$ cat src/rtl/pipeline_hazard_ctrl.sv
// Stall/flush controller for the 5-stage pipeline: load-use bubbles, branch/jump flushes
// and fixed-latency EX freezes. Define PERF_CNT_EN to build the stall/flush counters.
module pipeline_hazard_ctrl #(
  parameter int LONG_LAT = 4,
  parameter int CNT_W    = 16
) (
  input  logic             clk,
  input  logic             rst,
  input  logic             memread_idex,
  input  logic [4:0]       rd_idex,
  input  logic [4:0]       rs_ifid,
  input  logic [4:0]       rt_ifid,
  input  logic             uses_rt_id,
  input  logic             branch_taken_ex,
  input  logic             jump_id,
  input  logic             long_op_ex,
  output logic             PCWrite,
  output logic             Write_IFID,
  output logic             Write_IDEX,
  output logic             flush_IFID,
  output logic             flush_IDEX,
  output logic             flush_EXMEM,
  output logic             long_done,
  output logic [CNT_W-1:0] stall_cnt,
  output logic [CNT_W-1:0] flush_cnt
);

  typedef enum logic {RUN, LONG} state_e;

  localparam bit         LongEn   = (LONG_LAT >= 2);
  localparam logic [3:0] LongInit = LongEn ? 4'(LONG_LAT - 2) : 4'd0;

  state_e     state_q, state_d;
  logic [3:0] cnt_q, cnt_d;
  logic       lu;

  assign lu = memread_idex && (rd_idex != 5'd0) &&
              ((rd_idex == rs_ifid) || (uses_rt_id && (rd_idex == rt_ifid)));

  always_comb begin
    PCWrite     = 1'b1;
    Write_IFID  = 1'b1;
    Write_IDEX  = 1'b1;
    flush_IFID  = 1'b0;
    flush_IDEX  = 1'b0;
    flush_EXMEM = 1'b0;
    long_done   = 1'b0;
    state_d     = state_q;
    cnt_d       = cnt_q;
    if (rst) begin
      PCWrite     = 1'b0;
      Write_IFID  = 1'b0;
      Write_IDEX  = 1'b0;
      flush_IFID  = 1'b1;
      flush_IDEX  = 1'b1;
      flush_EXMEM = 1'b1;
      state_d     = RUN;
      cnt_d       = 4'd0;
    end else begin
      case (state_q)
        RUN: begin
          if (branch_taken_ex) begin
            flush_IFID = 1'b1;
            flush_IDEX = 1'b1;
          end else if (long_op_ex && LongEn) begin
            PCWrite     = 1'b0;
            Write_IFID  = 1'b0;
            Write_IDEX  = 1'b0;
            flush_EXMEM = 1'b1;
            state_d     = LONG;
            cnt_d       = LongInit;
          end else if (lu) begin
            PCWrite    = 1'b0;
            Write_IFID = 1'b0;
            flush_IDEX = 1'b1;
          end else if (jump_id) begin
            flush_IFID = 1'b1;
          end
        end
        LONG: begin
          // Front-end hazards are held off until the long op leaves EX.
          if (cnt_q != 4'd0) begin
            PCWrite     = 1'b0;
            Write_IFID  = 1'b0;
            Write_IDEX  = 1'b0;
            flush_EXMEM = 1'b1;
            cnt_d       = cnt_q - 4'd1;
          end else begin
            long_done = 1'b1;
            state_d   = RUN;
          end
        end
        default: state_d = RUN;
      endcase
    end
  end

  always_ff @(posedge clk) begin
    state_q <= state_d;
    cnt_q   <= cnt_d;
  end

`ifdef PERF_CNT_EN
  logic [CNT_W-1:0] stall_cnt_q, flush_cnt_q;

  always_ff @(posedge clk) begin
    if (rst) begin
      stall_cnt_q <= '0;
      flush_cnt_q <= '0;
    end else begin
      if (!PCWrite && !(&stall_cnt_q)) stall_cnt_q <= stall_cnt_q + CNT_W'(1);
      if (flush_IFID && !(&flush_cnt_q)) flush_cnt_q <= flush_cnt_q + CNT_W'(1);
    end
  end

  assign stall_cnt = stall_cnt_q;
  assign flush_cnt = flush_cnt_q;
`else
  assign stall_cnt = '0;
  assign flush_cnt = '0;
`endif

endmodule

$ cat config.mk
export PLATFORM = ihp-sg13g2
export DESIGN_NAME = pipeline_hazard_ctrl
export DESIGN_NICKNAME = d
export VERILOG_FILES = /design/src/rtl/pipeline_hazard_ctrl.sv
export SDC_FILE = /design/constraint.sdc
export NUM_CORES = 1
export LEC_CHECK = 0
export BUFFER_PORTS_ARGS = -buffer_cell sg13g2_buf_2
export CAP_MARGIN = 25
export CORE_AREA = 20 20 83 86
export DETAILED_ROUTE_END_ITERATION = 7
export DIE_AREA = 0 0 103 106
export PLACE_DENSITY = 0.65
export SETUP_SLACK_MARGIN = 0.4
export SLEW_MARGIN = 20
export SYNTH_ARGS = -nofsm -noshare
export SYNTH_HDL_FRONTEND = slang
export SYNTH_SLANG_ARGS = --single-unit
$ cat constraint.sdc
create_clock -name clk -period 2.2 [get_ports clk]
set_input_delay 0.33 -clock clk [delete_from_list [all_inputs] [get_ports clk]]
set_output_delay 0.33 -clock clk [all_outputs]
set_load 0.01 [all_outputs]
==> parameters.txt, run 1 <==
Parameter                              Value

CTS
  Clock Root Buffer ... buf_2
  Number of buffers inserted by hold repair at cts ... 0
  Clock tree from TritonCTS ... built
  Clock Tree Buf Depth ... 2
  Clock-pin slew reported for the worst setup and hold paths after clock tree synthesis ... 0.03 ns
  Number of clock buffers inserted by TritonCTS ... 3
  # H-tree levels ... 1
  Num Clock Sinks ... 5
  CTS resizes ... 0
  Worst skew pair latency ... 0.14 ns
  Total setup buffers inserted after CTS ... 0

Drt
  Vias after detailed routing ... 540
  Post-detailed-route count of antenna-violating nets ... 0
  Routed length per placed instance ... 21.8 µm
  Ratio of routed vias to standard cells ... 4.19
  Metal3 Routed Length ... 1240 µm
  WL Metal2 ... 1550 µm
  Post-detailed-route DRC marker count ... 0
  Metal4 WL post-DR ... 13 µm
  Wire length reported by the detailed router ... 2810 µm
  Drt pass-1 iters ... 4
  DRC marker count from the first detailed-route iteration ... 29

Global routing
  GRT Util Overall ... 3.59%
  Initial antenna violation count ... 0
  Remaining global-route overflow ... 0
  Largest net degree at the start of global routing ... 7
  Vias in the first global route ... 599
  Global-route wire length before repair ... 4050 µm

Timing
  Worst slew pin tran ... 0.214 ns
  Smallest hold slack ... 0.298 ns
  Maximum frequency from static timing analysis ... 701 MHz
  Share of the cycle needed by the critical path after routing ... 64.8%
  Total Negative Setup Slacks ... 0 ns
  Remaining max-slew budget at the tightest pin ... 91.5%
  Max-fanout violation count ... 0
  Number of hold violations in the final report ... 0
  Minimum clock period after layout ... 1.43 ns
  RSZ-0062 raised after global routing ... no
  Number of max-slew violations in the final report ... 0
  Final clock skew ... 0.00300 ns
  Setup-failing EPs final ... 0

Pwr
  Worst voltage drop across the vdd grid ... 0.638 mV
  Clk pwr share ... 19.9%
  Final Total Pwr ... 259 µW
  Net switching power ... 70.5 µW
  Share of power burned in combinational logic ... 29.3%
  Seq pwr share ... 50.9%
  Total power density per cell area ... 192 nW/µm²
  Switching Share ... 27.2%
  Leak pwr ... 0.154 µW
  Internal power ... 188 µW

Placed design
  Detailed placement HPWL ... 2610 µm
  Count of buffers inserted at the top-level ports ... 28
  Number of placed cells counting well taps ... 125
  GP Congestion ... 0.549

Setup path
  Crit path kind ... input pin to primary output
  Max FO, Critical Path ... 3
  Cell type group with the largest total delay on the critical path ... simple AND/OR/NAND/NOR gates
  Cell breakdown of the critical path ... buf_2, xor2_1, nor4_2, a22oi_1, or2_1, a21o_1, buf_2
  Number of buffer and inverter instances along the worst setup path ... 2
  Number of stages on the worst setup path ... 7
  Critical Path AT ... 1.10 ns
  FF-to-FF path depth ... 5
  Required time of the critical path ... 1.87 ns
  Crit path launch ... rd_idex[4]
  Crit path max-delay cell type ... nor4_2
  Kind of start point of the critical path ... input pin
  Reg2Reg Launch Point ... cnt_q[0]
  Critical Path Max Stage Delay ... 0.15 ns
  Most used cell, CP ... buf_2
  Kind of end point of the critical path ... primary output

Synth
  Sequential share of the synthesized area ... 23.3%
  Top post-synthesis cells by area ... buf_1, dfrbpq_1, xor2_1
  Gate count of the mapped netlist ... 95
  Synthesis-stage register bit count ... 5
  Cell Area, Synth ... 1050 µm²
  Area share of the leading cell type in the synthesized netlist ... 23.5%
  Cell variety after synth ... 22
  Count of synthesis-stage warnings from yosys ... 1
  Mean instance size in the synthesized netlist ... 11.1 µm²
  Biggest area consumer among synthesized cells ... buf_1

Die
  Height of the chip ... 106 µm
  Initial standard-cell utilization of the core ... 27.8%
  Placeable core region ... 3770 µm²
  Die outline area ... 10,900 µm²
  Die Wd ... 103 µm
  Well-Tap Cells ... 0
  Number of rows created at floorplan ... 16
  Number of placed I/O pins ... 61

Layout
  Post-layout instance count excluding filler cells ... 129
  Number of nets in the layout ... 152
  Footprint of the multi-input gates ... 523 µm²
  Fillers ... 267
  Antenna cells ... 0
  Share of final-layout standard cells stronger than drive strength 1 ... 25.6%
  Synthesis-to-layout area growth ... 28.7%
  Area occupied by registers ... 245 µm²

Hold path
  Worst Hold Launch ... cnt_q[3]
  Worst hold path stage count ... 2
  Min-Delay Path Class ... register to register

Run
  Reported max-cap violation count ... 0

Run status
  Status ... finished, final reports clean
==> path summary, 6_finish.rpt <==
| kind | end | slack, ns |
|---|---|---|
| worst max register to register | cnt_q[1] | 1.32 |
| worst min register to register | cnt_q[3] | 0.30 |
| worst min-delay path | cnt_q[3] | 0.30 |
| worst max-delay path | Write_IFID | 0.77 |
==> power by group through the flow <==
stage | logic [µW] | clock network [µW] | registers [µW]
2_1_floorplan | 56.5 | 0 | 132
3_3_place_gp | 72.3 | 0 | 133
3_5_place_dp | 73.2 | 0 | 133
4_1_cts | 73.5 | 53.3 | 132
5_1_grt | 85.5 | 58.6 | 132
6_report | 75.8 | 51.4 | 132
==> logic make-up (layout without fill, tap and decap cells) <==
group | after synthesis | count (layout) | share of synthesized area, %
compound gates | 12 | 12 | 11.2
xor+xnor | 10 | 10 | 13.8
buf+inv | 38 | 37 | 25.6
flops | 5 | 5 | 23.3
other cells | 2 | 37 | 1.38
simple gates | 28 | 28 | 24.7
==> tightest hold or removal path, cell delays in order, from the launching register on <==
cell and delay (ns):
dfrbpq_1 0.18, inv_1 0.04, nor4_1 0.04
==> synth_stat cells (all sizes together) <==
cell,n
tielo,1
o21ai,5
or2,3
or4,1
dfrbpq,5
nor2,9
a21oi,3
nand4,1
xor2,9
inv,4
nor2b,1
and2,3
nand2b,1
buf,34
a21o,1
xnor2,1
a22oi,3
nor3,1
nor4,3
nand2,5
tiehi,1
==> placed cells by master (no fill, tap or decap) <==
cell      netlist  layout
a21o_1          1       1
a21oi_1         3       3
a22oi_1         3       3
and2_1          3       3
buf_1          34       1
buf_2           0      31
dfrbpq_1        5       5
inv_1           4       5
nand2_1         5       5
nand2b_1        1       1
nand4_1         1       1
nor2_1          9       9
nor2b_1         1       1
nor3_2          1       1
nor4_1          2       2
nor4_2          1       1
o21ai_1         5       5
or2_1           3       3
or4_1           1       1
tiehi           1       5
tielo           1      32
xnor2_1         1       1
xor2_1          9       9
==> stage by stage <==
stage          utilization (%)  instance area, µm²  worst slack [ns]
6_report                  35.8                1350             0.774
5_1_grt                   35.8                1350             0.700
4_1_cts                   35.8                1350             0.780
3_5_place_dp              35.0                1320             0.783
3_3_place_gp              35.0                1320             0.797
2_1_floorplan                -                1300             0.888
==> layer usage <==
layer | up-vias | GRT usage [%] | part of all wire, %
Metal4 | 0 | 0 | 0.46
Metal3 | 4 | 5.92 | 44
Metal2 | 230 | 8.87 | 55
Metal5 | - | 0 | 0
Metal1 | 306 | - | -
==> cell type report <==
| cell class | instances | area share (%) |
|---|---|---|
| repair buffers | 29 | 19.3 |
| inverters | 4 | 1.61 |
| tie cells | 37 | 19.9 |
| flip-flops and latches | 5 | 18.1 |
| clock buffers | 3 | 2.01 |
| multi-input cells | 50 | 38.7 |
| clock inverters | 1 | 0.403 |
==> state kept, by name, summed over array words and instances, names as in the netlist <==
| signal | flops |
|---|---|
| cnt_q | 4 |
| state_q | 1 |
(Power assumes the default switching activity.)
==> run 2, diff against run 1 <==
PLACE_DENSITY = 0.67   (was 0.65)
clock period = 1.15 ns   (was 2.2 ns; I/O delays follow)
==> parameters.txt, run 2 (synthesis gave the netlist of run 1 again) <==
Parameter                              Value

Run status
  Status ... finished, final reports clean

Timing
  Share of the cycle needed by the critical path after routing ... 94.9%
  Maximum frequency from static timing analysis ... 917 MHz
  Minimum clock period after layout ... 1.09 ns
  Number of hold violations in the final report ... 0
  Final clock skew ... 0.00438 ns
  Remaining max-slew budget at the tightest pin ... 94.1%
  Max-fanout violation count ... 0
  Final worst slack ... 0.0592 ns
  Number of max-slew violations in the final report ... 0
  Worst slew pin tran ... 0.147 ns
  Setup-failing EPs final ... 0
  RSZ-0062 raised after global routing ... yes

CTS
  Clock Tree Buf Depth ... 2
  Number of clock buffers inserted by TritonCTS ... 3
  Number of buffers inserted by hold repair at cts ... 0
  Clock Root Buffer ... buf_2
  # H-tree levels ... 1
  Clock tree from TritonCTS ... built
  Clock-pin slew reported for the worst setup and hold paths after clock tree synthesis ... 0.03 ns
  Num Clock Sinks ... 5
  Worst skew pair latency ... 0.14 ns

Layout
  Synthesis-to-layout area growth ... 53.7%
  Share of final-layout standard cells stronger than drive strength 1 ... 34.3%
  Number of nets in the layout ... 160
  Largest registers ... cnt_q: 4 flops, state_q: 1 flops
  Register containing the most flip-flops in the final layout ... cnt_q
  Top library cells by usage in the layout, fill and taps aside ... tielo, buf_2, xor2_1
  Max FFs per register ... 4
  Most common cell after layout, fill and taps aside ... tielo
  Antenna cells ... 0

Global routing
  Remaining global-route overflow ... 0
  Initial antenna violation count ... 0
  GRT Util Overall ... 4.18%
  Largest net degree at the start of global routing ... 7
  Vias in the first global route ... 611
  Global-route wire length before repair ... 4660 µm

Drt
  Post-detailed-route DRC marker count ... 0
  DRC marker count from the first detailed-route iteration ... 44
  Ratio of routed vias to standard cells ... 4.31
  Drt pass-1 iters ... 4
  Vias after detailed routing ... 590
  Routed length per placed instance ... 24.0 µm
  Post-detailed-route count of antenna-violating nets ... 0
  Wire length reported by the detailed router ... 3290 µm

Die
  Die outline area ... 10,900 µm²
  Height of the chip ... 106 µm
  Number of rows created at floorplan ... 16
  Number of placed I/O pins ... 61
  Placeable core region ... 3770 µm²
  Initial standard-cell utilization of the core ... 27.8%
  Die Wd ... 103 µm
  Well-Tap Cells ... 0

Placed design
  Place WS ... 0.0219 ns
  Detailed placement HPWL ... 2720 µm
  GP Congestion ... 0.571
  Count of buffers inserted at the top-level ports ... 28

Pwr
  Worst voltage drop across the vdd grid ... 2.87 mV
  Final Total Pwr ... 554 µW
  Leak pwr ... 0.144 µW
  Total power density per cell area ... 343 nW/µm²

Setup path
  Cell breakdown of the critical path ... buf_16, xor2_1, nor4_2, a22oi_1, or2_1, a21o_1, buf_2
  Critical Path Max Stage Delay ... 0.15 ns
  Critical Path AT ... 0.92 ns
  Kind of start point of the critical path ... input pin
  Required time of the critical path ... 0.98 ns
  Cell type group with the largest total delay on the critical path ... simple AND/OR/NAND/NOR gates
  Crit path kind ... input pin to primary output
  Kind of end point of the critical path ... primary output
  Max FO, Critical Path ... 2
  Number of buffer and inverter instances along the worst setup path ... 2
  Crit path max-delay cell type ... nor4_2

Hold path
  Min-Delay Path Class ... register to register

Run
  Reported max-cap violation count ... 0
[run 2: changes by cell type in the layout (fill, tap and decap cells not counted), moves of 4 or more]
cell      delta
dfrbpq_2     +4
buf_2        -7
buf_8        +8
buf_1        +5
dfrbpq_1     -4
[run 2: where the power goes]
part | internal [µW] | switching (µW) | total, µW
Sequential | 248 | 6.34 | 255
Combinational | 102 | 98.0 | 200
Clock | 53.8 | 44.7 | 98.6
Total | 404 | 149 | 554
[run 2: final cells by class]
type | count | area [µm²]
flip-flops and latches | 5 | 252
multi-input cells | 50 | 550
clock buffers | 3 | 27.2
clock inverters | 1 | 5.44
tie cells | 37 | 269
repair buffers | 37 | 483
fillers | 243 | 2160
inverters | 4 | 29.0
[run 2: layer usage]
metal	vias to the layer above	track usage (%)	routed length, µm
Metal4	0	0	61
Metal5	-	0	0
Metal1	324	-	-
Metal3	16	6.25	1330
Metal2	250	11.2	1900
[run 2: through the flow]
step | TNS (ns) | utilization, % | hold WS (ns) | cells | area (µm²)
finish | 0 | 42.8 | 0.302 | 137 | 1610
CTS | 0 | 39.7 | 0.306 | 135 | 1500
global route | -0.0344 | 42.8 | 0.315 | 137 | 1610
floorplan | 0 | - | 0.272 | 130 | 1310
detailed placement | 0 | 35.3 | 0.295 | 126 | 1330
global placement | 0 | 35.3 | 0.292 | 126 | 1330
[run 2: what timing repair did]
item	in CTS	in global routing
pin swaps	9	8
setup buffers	5	2
hold endpoints to repair	0	0
cloned	0	0
gates resized for setup	12	11
endpoints found under the setup margin	11	11
[run 2: worst paths after layout]
| check | startpoint | slack [ns] | end | cells past startpoint |
|---|---|---|---|---|
| worst max-delay path | rt_ifid[2] | 0.06 | PCWrite | 7 |
| worst min-delay path | cnt_q[3] | 0.30 | cnt_q[3] | 2 |
| worst max register to register | cnt_q[1] | 0.31 | cnt_q[1] | 7 |
| worst min register to register | cnt_q[3] | 0.30 | cnt_q[3] | 2 |
[run 2: worst reg2reg max path, stage by stage, from the launching register on]
cell	delay, ns
dfrbpq_2	0.20
nor2_2	0.05
nand4_1	0.14
and2_1	0.12
buf_1	0.07
buf_2	0.08
nand2_2	0.03
a21oi_2	0.05
